===== src/rtl/reorder_buffer.sv =====
// Circular reorder buffer: allocates at tail, captures CDB results, retires in order from head.
// Optional ROB_CDB_FWD_EN forwards a same-cycle CDB result onto the source-operand read ports.
module reorder_buffer #(
  parameter int unsigned data_width = 16,
  parameter int unsigned tag_width  = 3
) (
  input  logic                          clk,
  input  logic                          reset_n,
  input  logic                          rob_write_enable,
  input  logic [3:0]                    rob_opcode,
  input  logic [2:0]                    rob_dest,
  input  logic [data_width-1:0]         rob_value_in,
  // CDB_in packs {valid, tag, data}, MSB first
  input  logic [tag_width+data_width:0] CDB_in,
  input  logic [tag_width-1:0]          rob_sr1_read_addr,
  input  logic [tag_width-1:0]          rob_sr2_read_addr,
  output logic                          rob_full,
  output logic [tag_width-1:0]          rob_addr,
  output logic [data_width-1:0]         rob_sr1_value_out,
  output logic [data_width-1:0]         rob_sr2_value_out,
  output logic                          rob_sr1_valid_out,
  output logic                          rob_sr2_valid_out,
  output logic                          commit_we,
  output logic [2:0]                    commit_dest,
  output logic [data_width-1:0]         commit_value,
  output logic [tag_width-1:0]          commit_tag,
  output logic                          flush,
  output logic [data_width-1:0]         flush_pc
);

  localparam int unsigned Depth = 1 << tag_width;
  localparam int unsigned CntW  = tag_width + 1;
  localparam logic [3:0]  OpBr  = 4'b0000;
  localparam logic [3:0]  OpLea = 4'b1110;

  logic                  cdb_valid;
  logic [tag_width-1:0]  cdb_tag;
  logic [data_width-1:0] cdb_data;

  assign {cdb_valid, cdb_tag, cdb_data} = CDB_in;

  logic [Depth-1:0]      valid_q, valid_d;
  logic [Depth-1:0]      ready_q, ready_d;
  logic [Depth-1:0]      mispred_q, mispred_d;
  logic [3:0]            opcode_q [Depth];
  logic [3:0]            opcode_d [Depth];
  logic [2:0]            dest_q [Depth];
  logic [2:0]            dest_d [Depth];
  logic [data_width-1:0] value_q [Depth];
  logic [data_width-1:0] value_d [Depth];
  logic [tag_width-1:0]  head_q, head_d;
  logic [tag_width-1:0]  tail_q, tail_d;
  logic [CntW-1:0]       count_q, count_d;

  logic alloc;
  logic retire;
  logic head_is_br;

  assign rob_full   = (count_q == CntW'(Depth));
  assign rob_addr   = tail_q;
  assign alloc      = rob_write_enable && !rob_full;
  assign retire     = valid_q[head_q] && ready_q[head_q];
  assign head_is_br = (opcode_q[head_q] == OpBr);

  always_comb begin
    commit_we    = 1'b0;
    commit_dest  = '0;
    commit_value = '0;
    commit_tag   = '0;
    flush        = 1'b0;
    flush_pc     = '0;
    if (retire) begin
      if (head_is_br) begin
        flush    = mispred_q[head_q];
        flush_pc = mispred_q[head_q] ? value_q[head_q] : '0;
      end else begin
        commit_we    = 1'b1;
        commit_dest  = dest_q[head_q];
        commit_value = value_q[head_q];
        commit_tag   = head_q;
      end
    end
  end

  always_comb begin
    valid_d   = valid_q;
    ready_d   = ready_q;
    mispred_d = mispred_q;
    opcode_d  = opcode_q;
    dest_d    = dest_q;
    value_d   = value_q;
    head_d    = head_q;
    tail_d    = tail_q;
    count_d   = count_q;
    if (flush) begin
      // Mispredicted branch: everything younger is wrong-path, drop it all.
      valid_d = '0;
      head_d  = '0;
      tail_d  = '0;
      count_d = '0;
    end else begin
      if (retire) begin
        valid_d[head_q] = 1'b0;
        head_d          = head_q + 1'b1;
      end
      if (cdb_valid && valid_q[cdb_tag] && !ready_q[cdb_tag]) begin
        ready_d[cdb_tag] = 1'b1;
        if (opcode_q[cdb_tag] == OpBr) begin
          mispred_d[cdb_tag] = cdb_data[0];
        end else begin
          value_d[cdb_tag] = cdb_data;
        end
      end
      if (alloc) begin
        valid_d[tail_q]   = 1'b1;
        ready_d[tail_q]   = (rob_opcode == OpLea);
        mispred_d[tail_q] = 1'b0;
        opcode_d[tail_q]  = rob_opcode;
        dest_d[tail_q]    = rob_dest;
        value_d[tail_q]   = rob_value_in;
        tail_d            = tail_q + 1'b1;
      end
      count_d = count_q + CntW'(alloc) - CntW'(retire);
    end
  end

  always_ff @(posedge clk or negedge reset_n) begin
    if (!reset_n) begin
      valid_q   <= '0;
      ready_q   <= '0;
      mispred_q <= '0;
      opcode_q  <= '{default: '0};
      dest_q    <= '{default: '0};
      value_q   <= '{default: '0};
      head_q    <= '0;
      tail_q    <= '0;
      count_q   <= '0;
    end else begin
      valid_q   <= valid_d;
      ready_q   <= ready_d;
      mispred_q <= mispred_d;
      opcode_q  <= opcode_d;
      dest_q    <= dest_d;
      value_q   <= value_d;
      head_q    <= head_d;
      tail_q    <= tail_d;
      count_q   <= count_d;
    end
  end

  always_comb begin
    rob_sr1_value_out = value_q[rob_sr1_read_addr];
    rob_sr1_valid_out = valid_q[rob_sr1_read_addr] && ready_q[rob_sr1_read_addr];
    rob_sr2_value_out = value_q[rob_sr2_read_addr];
    rob_sr2_valid_out = valid_q[rob_sr2_read_addr] && ready_q[rob_sr2_read_addr];
`ifdef ROB_CDB_FWD_EN
    if (cdb_valid && cdb_tag == rob_sr1_read_addr && valid_q[rob_sr1_read_addr]
        && !ready_q[rob_sr1_read_addr]) begin
      rob_sr1_value_out = cdb_data;
      rob_sr1_valid_out = 1'b1;
    end
    if (cdb_valid && cdb_tag == rob_sr2_read_addr && valid_q[rob_sr2_read_addr]
        && !ready_q[rob_sr2_read_addr]) begin
      rob_sr2_value_out = cdb_data;
      rob_sr2_valid_out = 1'b1;
    end
`endif
  end

endmodule


===== config.mk =====
export PLATFORM = ihp-sg13g2
export DESIGN_NAME = reorder_buffer
export DESIGN_NICKNAME = d
export VERILOG_FILES = /design/src/rtl/reorder_buffer.sv
export SDC_FILE = /design/constraint.sdc
export NUM_CORES = 1
export LEC_CHECK = 0
export BUFFER_PORTS_ARGS = -buffer_cell sg13g2_buf_2
export CORE_ASPECT_RATIO = 2
export CORE_MARGIN = 20
export CORE_UTILIZATION = 55
export DETAILED_ROUTE_END_ITERATION = 10
export PLACE_DENSITY = 0.79
export SLEW_MARGIN = 20
export SYNTH_ARGS = -nofsm -noshare
export SYNTH_HDL_FRONTEND = slang
export SYNTH_SLANG_ARGS = --single-unit

===== constraint.sdc =====
create_clock -name clk -period 1.65 [get_ports clk]
set_input_delay 0.0825 -clock clk [delete_from_list [all_inputs] [get_ports clk]]
set_output_delay 0.0825 -clock clk [all_outputs]
set_load 0.005 [all_outputs]

==> results of run 1 <==
==> cell usage in the layout (no fill, tap or decap), drive strengths merged, types with 58 or more instances in the layout <==
cell	synthesis	routed
buf	195	542
o21ai	83	83
mux2	90	90
inv	108	108
dfrbpq	218	218
nor3	70	70
nor2	292	292
nand2	88	88
mux4	85	85
a22oi	71	71
a21oi	58	58
==> power by group through the flow <==
stage                     Clock, mW  Combinational (mW)  Sequential [mW]
after global placement            0                9.38             11.9
after CTS                      4.55                10.2             12.0
after global routing           4.73                11.7             12.3
after detailed placement          0                9.62             12.0
after floorplan                   0                6.50             11.4
final                          4.59                11.0             12.1
==> logic make-up after synthesis <==
group / count (synthesis) / synth area share (%)
muxes: 175 / 18.4
AOI/OAI and AO/OA: 266 / 10.7
DFF: 218 / 40.2
and+or+nand+nor: 582 / 18.7
xor gates and xnor gates: 5 / 0.273
buffers and inverters: 303 / 11.8
==> routing by layer <==
layer	share of wire [%]	vias up	GRT usage (%)
Metal5	0.26	-	0
Metal2	48	6701	36.4
Metal3	35	1308	16.2
Metal4	17	32	4.34
Metal1	-	6359	-
==> what timing repair did <==
item | 4_1_cts | 5_1_grt
setup endpoints to repair | 233 | 252
resized for setup | 124 | 144
pin swaps | 56 | 49
setup buffers | 41 | 27
hold endpoints to repair | 0 | 0
==> worst paths after layout <==
path                              start      endpoint  slack (ps)  cells past startpoint
max                        opcode_q[10]   value_q[99]        -230                     11
max in group asynchronous       reset_n  opcode_q[18]         890                      4
min reg2reg                mispred_q[7]  mispred_q[7]         310                      2
min                           CDB_in[0]  mispred_q[0]          30                      3
min in group asynchronous       reset_n   value_q[86]         210                      2
max reg2reg                opcode_q[10]   value_q[99]        -230                     11
==> registers in the layout, summed over array words and instances, names as in the netlist, 4 cells and up <==
signal,flops
opcode_q,32
mispred_q,8
count_q,4
valid_q,8
dest_q,24
value_q,128
ready_q,8
==> area by class of cell <==
type,instances,area share (%)
multi-input cells,1028,41.5
flip-flops and latches,218,33.5
inverters,108,1.90
repair buffers,508,18.2
clock buffers,34,4.83
==> critical path, delay by kind of cell (launching register included) <==
| kind | cells | cell delay, ps |
|---|---|---|
| flops | 1 | 170 |
| simple gates | 4 | 620 |
| buf+inv | 4 | 360 |
| compound gates | 1 | 180 |
| mux | 2 | 380 |
==> per-stage QoR <==
stage	total power, mW	hold slack, ps	setup slack (ps)	instance area [um^2]	instances
floorplan	17.9	180	88.1	26600	1549
global placement	21.3	272	-266	28300	1802
detailed placement	21.6	277	-282	28300	1802
CTS	26.7	9.41	-139	30900	1875
global route	28.7	16.1	-282	31900	1896
finish	27.7	27.3	-226	31900	1896
==> flow_metrics.py, run 1 <==
metrics = {
    "status": {
        "status": "finished, violations left",
        "violations": "setup timing",
    },
    "clock_tree": {
        "clk_latency_ps": 260,
        "hold_buffers": 0,
        "clk_pin_slew_ps": 30,
        "cts-root-buf": "buf_16",
        "max-clock-path-buffers": 3,
        "numCtsBuffers": 33,
        "cts_tree": "built",
        "htree_levels": 2,
        "cts_sinks": 218,
    },
    "drt": {
        "wl_per_cell_um": 39.0,
        "firstDrtPassIters": 7,
        "wirelength_um": 73900,
        "wl_metal3_um": 26000,
        "drc_errors": 0,
        "postRouteAntennaNets": 0,
        "routed_via_density": 7.59,
        "routed-via-count": 14400,
        "wirelength_metal2_um": 35200,
        "drt-initial-drc-count": 1406,
        "routed-wl-metal4_um": 12500,
    },
    "pwr": {
        "clockPowerShare_pct": 16.6,
        "swShare_pct": 31.2,
        "intPower_mw": 19.0,
        "p_comb_share_pct": 39.7,
        "power.switching_mw": 8.62,
        "max-vdd-ir-drop_mv": 17.1,
        "leakage_nw": 1260,
        "powerDensity_nw_per_um2": 867,
        "seq_power_share_pct": 43.7,
    },
    "setup_path": {
        "crit_top_cell": "buf_8",
        "critPathSlowestCell": "or4_1",
        "path_max_fanout": 6,
        "cpPeakStageDelay_ps": 250,
        "end_kind": "flop",
        "cp.arrival_ps": 1970,
        "start_kind": "flop",
        "cp_cell_sequence": "or4_1 -> mux4_1 -> mux2_1 -> or3_2 -> buf_1 -> buf_8 -> nand3_1 -> nor3_2 -> buf_8 -> buf_8 -> a221oi_1",
        "critical_path_class": "flop to flop",
        "critical_path_required_ps": 1740,
    },
    "synthesis": {
        "synth_fp_nets": 1601,
        "synth_area_leaders": "dfrbpq_1 40%, mux4_1 12%, nor2_1 7.8%",
        "yosys-top-cells-count": "286 x nor2_1, 218 x dfrbpq_1, 106 x inv_1",
        "avgSynthCellArea_um2": 17.1,
        "yosys.area.top_type_share_pct": 40.2,
        "yosys_warnings": 1,
        "ys_seq_area_share_pct": 40.2,
        "syn_area_um2": 26600,
        "synth_largest_area_cell": "dfrbpq_1",
        "ys_ff_latch": 218,
        "yosysMostFrequentCell": "nor2_1",
        "ys_dominant_reg_cell": "dfrbpq_1",
        "synth_cells": 1549,
        "yosysUniqueCellTypes": 38,
    },
    "die": {
        "die_x_um": 195,
        "coreArea_um2": 47500,
        "die_h_um": 351,
        "io_pins": 130,
        "row_count": 81,
        "nWellTaps": 0,
        "die_area_um2": 68500,
        "start_util_pct": 55.9,
    },
    "timing": {
        "slew-limit-headroom_pct": 79.7,
        "finalWorstSetupSlack_ps": -226,
        "fin_tns_setup_ps": -29730,
        "fmax_mhz": 533,
        "fin_crit_sh_pct": 114,
        "fin_crit_ps": 1880,
        "maxSlewViolCount": 0,
        "finalHoldViolCount": 0,
        "tightest_slew_ps": 509,
        "rsz0062_at_grt": "yes",
        "fanout_violations": 0,
        "finalSetupViolations": 236,
        "fin_worst_skew_ps": 9.64,
    },
    "cells_and_area": {
        "nets": 1949,
        "fillers": 2080,
        "area_delta_synth_final_pct": 20.2,
        "regArea_um2": 10700,
        "multi_input_area_um2": 13300,
        "antennaDiodeCount": 0,
        "fin_util_pct": 67.2,
        "drive_gt1_share_pct": 25.9,
    },
    "run": {
        "drv_cap": 0,
    },
    "global_route": {
        "overflow": 0,
        "grt_max_degree": 9,
        "antenna_found_initial": 0,
        "grt_use_total_pct": 13.5,
        "grt_pass1_wl_um": 104000,
        "grt_pass1_vias": 13200,
    },
    "placement": {
        "port_buffers": 129,
        "dp.final_hpwl_um": 54500,
        "gp_congestion": 0.594,
    },
    "worst_hold_path": {
        "worst_hold_path_type": "input pin to flop",
    },
}
Note: power is estimated with default switching activity, not from simulation.
==> run 2: changes to the inputs <==
--- a/config.mk
+++ b/config.mk
@@ -9,8 +9,10 @@
 export CORE_ASPECT_RATIO = 2
 export CORE_MARGIN = 20
 export CORE_UTILIZATION = 55
+export CTS_CLUSTER_DIAMETER = 120
 export DETAILED_ROUTE_END_ITERATION = 10
 export PLACE_DENSITY = 0.79
+export SKIP_CTS_REPAIR_TIMING = 1
 export SLEW_MARGIN = 20
 export SYNTH_ARGS = -nofsm -noshare
 export SYNTH_HDL_FRONTEND = slang
==> run 2 against run 1 <==
The flow still finishes with violations (setup timing). Die area is the same. Clock-buffer cell count is the same. Worst hold slack gained 11 ps. Critical path type unchanged. Critical endpoint is now value_q[126]. Largest cell class unchanged. Largest power group unchanged.
==> flow_metrics.py, run 2 (same netlist as run 1, synthesis figures left out) <==
metrics = {
    "die": {
        "row_count": 81,
        "nWellTaps": 0,
        "die_x_um": 195,
        "die_h_um": 351,
        "start_util_pct": 55.9,
        "coreArea_um2": 47500,
        "die_area_um2": 68500,
        "io_pins": 130,
    },
    "setup_path": {
        "path_max_fanout": 8,
        "start_kind": "flop",
        "end_kind": "flop",
        "reg2reg_depth": 10,
        "critical_path_required_ps": 1760,
        "critical_path_class": "flop to flop",
        "cp.arrival_ps": 2000,
    },
    "global_route": {
        "overflow": 0,
        "grt_pass1_vias": 12900,
        "grt_use_total_pct": 13.1,
        "antenna_found_initial": 0,
        "grt_max_degree": 9,
        "grt_pass1_wl_um": 101000,
    },
    "status": {
        "violations": "setup timing",
        "status": "finished, violations left",
    },
    "timing": {
        "fin_tns_setup_ps": -21670,
        "fin_hold_ws_ps": 38.4,
        "finalHoldViolCount": 0,
        "fin_worst_skew_ps": 7.20,
        "slew-limit-headroom_pct": 84.0,
        "tightest_slew_ps": 400,
        "finalWorstSetupSlack_ps": -236,
        "fanout_violations": 0,
        "maxSlewViolCount": 0,
        "fmax_mhz": 530,
        "fin_crit_ps": 1890,
        "fin_crit_sh_pct": 114,
        "finalSetupViolations": 180,
        "rsz0062_at_grt": "yes",
    },
    "drt": {
        "drc_errors": 0,
        "postRouteAntennaNets": 0,
        "firstDrtPassIters": 5,
        "drt-initial-drc-count": 1574,
        "wirelength_um": 73600,
        "routed_via_density": 7.56,
        "routed-via-count": 14300,
        "wl_per_cell_um": 38.9,
    },
    "run": {
        "drv_cap": 0,
    },
    "worst_hold_path": {
        "holdPathStages": 3,
        "worst_hold_path_type": "input pin to flop",
    },
    "placement": {
        "dp.final_hpwl_um": 54500,
        "placedCellCount": 1802,
        "gp_congestion": 0.594,
        "port_buffers": 129,
    },
    "cells_and_area": {
        "nets": 1945,
        "top_register": "value_q",
        "largest_register_ffs": 128,
        "top_regs": "value_q (128), opcode_q (32), dest_q (24)",
        "drive_gt1_share_pct": 22.8,
        "area_delta_synth_final_pct": 18.9,
        "final_cell_mix": "258 x nor2_1, 220 x buf_1, 215 x dfrbpq_1",
        "finalNonFillerCells": 1892,
        "final_common_cell": "nor2_1",
        "antennaDiodeCount": 0,
    },
    "clock_tree": {
        "clk_latency_ps": 250,
        "clk_pin_slew_ps": 30,
        "htree_levels": 2,
        "cts-root-buf": "buf_16",
        "max-clock-path-buffers": 3,
        "cts_sinks": 218,
        "numCtsBuffers": 33,
        "cts_tree": "built",
    },
    "pwr": {
        "leakage_nw": 1270,
        "p_total_mw": 27.5,
        "max-vdd-ir-drop_mv": 20.5,
        "powerDensity_nw_per_um2": 873,
    },
}
==> run 2: area by class of cell <==
cell class / count / area (um^2)
fillers: 2118 / 15900
repair buffers: 504 / 5630
multi-input cells: 1028 / 13100
flip-flops and latches: 218 / 10700
clock buffers: 34 / 1540
inverters: 108 / 622
==> run 2: path summary, 6_finish.rpt <==
kind	start	to	slack, ps
min reg2reg	opcode_q[12]	opcode_q[12]	300
max reg2reg	opcode_q[8]	value_q[126]	-240
min in group asynchronous	reset_n	value_q[86]	220
max	opcode_q[8]	value_q[126]	-240
min	CDB_in[0]	mispred_q[0]	40
max in group asynchronous	reset_n	opcode_q[18]	890
==> run 2: report_power, final <==
part / total, mW / internal (mW) / switching (mW)
sequential: 12.1 / 10.6 / 1.54
combinational: 10.8 / 5.44 / 5.41
clock: 4.59 / 3.00 / 1.60
total: 27.5 / 19.0 / 8.55
==> run 2: metrics by stage <==
stage / cell area (um^2) / utilization [%] / setup slack (ps)
6_report: 31600 / 66.5 / -236
5_1_grt: 31600 / 66.5 / -268
4_1_cts: 29800 / 62.8 / -415
3_5_place_dp: 28300 / 59.5 / -282
3_3_place_gp: 28300 / 59.5 / -266
2_1_floorplan: 26600 / - / 88.1
==> run 2: worst max-delay path: stages (launching register included) <==
cell and delay (ps):
dfrbpq_1 180, or4_1 270, mux4_1 220, mux2_1 140
or3_2 210, buf_4 100, buf_1 90, buf_8 100
o21ai_1 150, buf_4 230, a22oi_1 90
==> run 2: metal layers <==
layer / track usage, % / wire (um)
Metal2: 35.9 / 35500
Metal3: 16.0 / 25900
Metal4: 3.35 / 12000
Metal5: 0 / 185
==> run 3: changes to the inputs <==
--- a/config.mk
+++ b/config.mk
@@ -8,10 +8,10 @@
 export BUFFER_PORTS_ARGS = -buffer_cell sg13g2_buf_2
 export CORE_ASPECT_RATIO = 2
 export CORE_MARGIN = 20
-export CORE_UTILIZATION = 55
+export CORE_UTILIZATION = 61
 export CTS_CLUSTER_DIAMETER = 120
 export DETAILED_ROUTE_END_ITERATION = 10
-export PLACE_DENSITY = 0.79
+export PLACE_DENSITY = 0.93
 export SKIP_CTS_REPAIR_TIMING = 1
 export SLEW_MARGIN = 20
 export SYNTH_ARGS = -nofsm -noshare
==> constraint.sdc (replaced) <==
create_clock -name clk -period 2.2 [get_ports clk]
set_input_delay 0.11 -clock clk [delete_from_list [all_inputs] [get_ports clk]]
set_output_delay 0.11 -clock clk [all_outputs]
set_load 0.005 [all_outputs]
==> run 3 against run 2 <==
The flow now finishes without violations. Total power fell by 29%. Routed wire length decreased by 3.9%. Register-to-register slack improved by 340 ps. Design area is 10% lower. Critical path type unchanged.
==> flow_metrics.py, run 3 (same netlist as run 1, synthesis figures left out) <==
metrics = {
    "setup_path": {
        "critical_path_required_ps": 2310,
        "cp_num_cells": 8,
        "start_kind": "flop",
        "critical_path.startpoint": "opcode_q[15]",
        "setup.worst_path.end": "value_q[101]",
        "r2r_slack_ps": 110,
        "cp_cell_sequence": "or4_1 -> and3_1 -> nor4_1 -> nand3_1 -> and3_1 -> o21ai_1 -> buf_1 -> a221oi_1",
        "r2r-start": "opcode_q[15]",
        "crit_family": "simple AND/OR/NAND/NOR gates",
        "reg2reg_depth": 8,
        "path_max_fanout": 8,
        "crit_top_cell": "and3_1",
        "critical_path_class": "flop to flop",
        "r2r-end": "value_q[101]",
        "critPathSlowestCell": "nand3_1",
        "critical_path_buf_inv_count": 1,
        "cp.arrival_ps": 2200,
        "cpPeakStageDelay_ps": 340,
        "end_kind": "flop",
    },
    "die": {
        "io_pins": 130,
        "nWellTaps": 0,
        "die_area_um2": 62800,
        "die_x_um": 188,
        "coreArea_um2": 42900,
        "row_count": 77,
        "start_util_pct": 61.9,
        "die_h_um": 335,
    },
    "global_route": {
        "grt_max_degree": 9,
        "grt_pass1_wl_um": 104000,
        "overflow": 0,
        "grt_pass1_vias": 13200,
        "antenna_found_initial": 0,
        "grt_use_total_pct": 14.6,
    },
    "timing": {
        "finalWorstSetupSlack_ps": 105,
        "tightest_slew_ps": 585,
        "fanout_violations": 0,
        "fin_hold_ws_ps": 81.5,
        "finalHoldViolCount": 0,
        "fin_crit_sh_pct": 95.2,
        "fin_worst_skew_ps": 9.52,
        "finalSetupViolations": 0,
        "slew-limit-headroom_pct": 76.7,
        "fmax_mhz": 477,
        "maxSlewViolCount": 0,
        "fin_tns_setup_ps": 0,
        "fin_crit_ps": 2090,
    },
    "cells_and_area": {
        "top_register": "value_q",
        "drive_gt1_share_pct": 14.1,
        "largest_register_ffs": 128,
        "top_regs": "value_q (128), opcode_q (32), dest_q (24)",
        "antennaDiodeCount": 0,
        "fillers": 1788,
        "final_common_cell": "nor2_1",
        "final_cell_mix": "285 x nor2_1, 216 x dfrbpq_1, 179 x buf_1",
        "layout.cell_area.non_filler_um2": 28400,
        "area_delta_synth_final_pct": 6.88,
        "nets": 1780,
    },
    "drt": {
        "routed_via_density": 8.25,
        "routed-wl-metal4_um": 14700,
        "postRouteAntennaNets": 0,
        "wirelength_metal2_um": 31200,
        "drt-initial-drc-count": 1769,
        "routed-via-count": 14300,
        "wl_metal3_um": 24700,
        "wl_per_cell_um": 41.0,
        "drc_errors": 0,
        "wirelength_um": 70800,
        "firstDrtPassIters": 5,
    },
    "clock_tree": {
        "max-clock-path-buffers": 3,
        "clk_latency_ps": 250,
        "numCtsBuffers": 33,
        "cts_tree": "built",
        "clk_pin_slew_ps": 20,
        "htree_levels": 2,
        "cts_sinks": 218,
        "cts-root-buf": "buf_16",
    },
    "pwr": {
        "max-vdd-ir-drop_mv": 10.8,
        "powerDensity_nw_per_um2": 687,
        "p_total_mw": 19.5,
        "leakage_nw": 1150,
    },
    "status": {
        "status": "finished, final reports clean",
    },
    "placement": {
        "dpl_cell_area_um2": 26800,
        "port_buffers": 129,
        "dp.final_hpwl_um": 52200,
        "gp_congestion": 0.579,
        "pre_cts_slack_ps": 60.6,
    },
    "worst_hold_path": {
        "worst_hold_path_type": "input pin to flop",
    },
    "run": {
        "drv_cap": 0,
    },
}
## run 3: changes by cell type in the layout (fill, tap and decap cells not counted), moves of 27 or more
cell / change
nor2_1: +27
buf_1: -41
buf_4: -33
nor2_2: -27
buf_8: -68
## run 3: final cells by class
class | instances | area (um^2) | area share, %
Timing Repair Buffer | 339 | 2790 | 9.83
Clock buffer | 34 | 1540 | 5.43
Inverter | 108 | 602 | 2.12
Multi-Input combinational cell | 1028 | 12800 | 45.0
Sequential cell | 218 | 10700 | 37.6
## run 3: how the worst min path moves through the flow
| stage | from | endpoint | slack, ps | cells after the start |
|---|---|---|---|---|
| after floorplan | reset_n | count_q[0] | 210 | 0 |
| after global placement | opcode_q[8] | opcode_q[8] | 270 | 2 |
| after detailed placement | opcode_q[24] | opcode_q[24] | 280 | 2 |
| after CTS | rob_opcode[0] | opcode_q[16] | 60 | 2 |
| after global routing | rob_opcode[0] | opcode_q[4] | 60 | 2 |
| final | rob_opcode[0] | opcode_q[16] | 80 | 2 |
## run 3: layer usage
layer | vias up | track usage (%) | part of all wire (%)
Metal5 | - | 0 | 0.28
Metal4 | 56 | 6.24 | 21
Metal3 | 1651 | 17.0 | 35
Metal2 | 6518 | 38.5 | 44
Metal1 | 6028 | - | -
## run 3: where the power goes
part,switching (mW),internal [mW]
Combinational,3.67,3.19
Sequential,1.25,7.92
Clock,1.20,2.25
## run 3: through the flow
stage | util, % | cells
2_1_floorplan | - | 1549
3_3_place_gp | 62.4 | 1691
3_5_place_dp | 62.4 | 1691
4_1_cts | 66.0 | 1725
5_1_grt | 66.2 | 1727
6_report | 66.2 | 1727
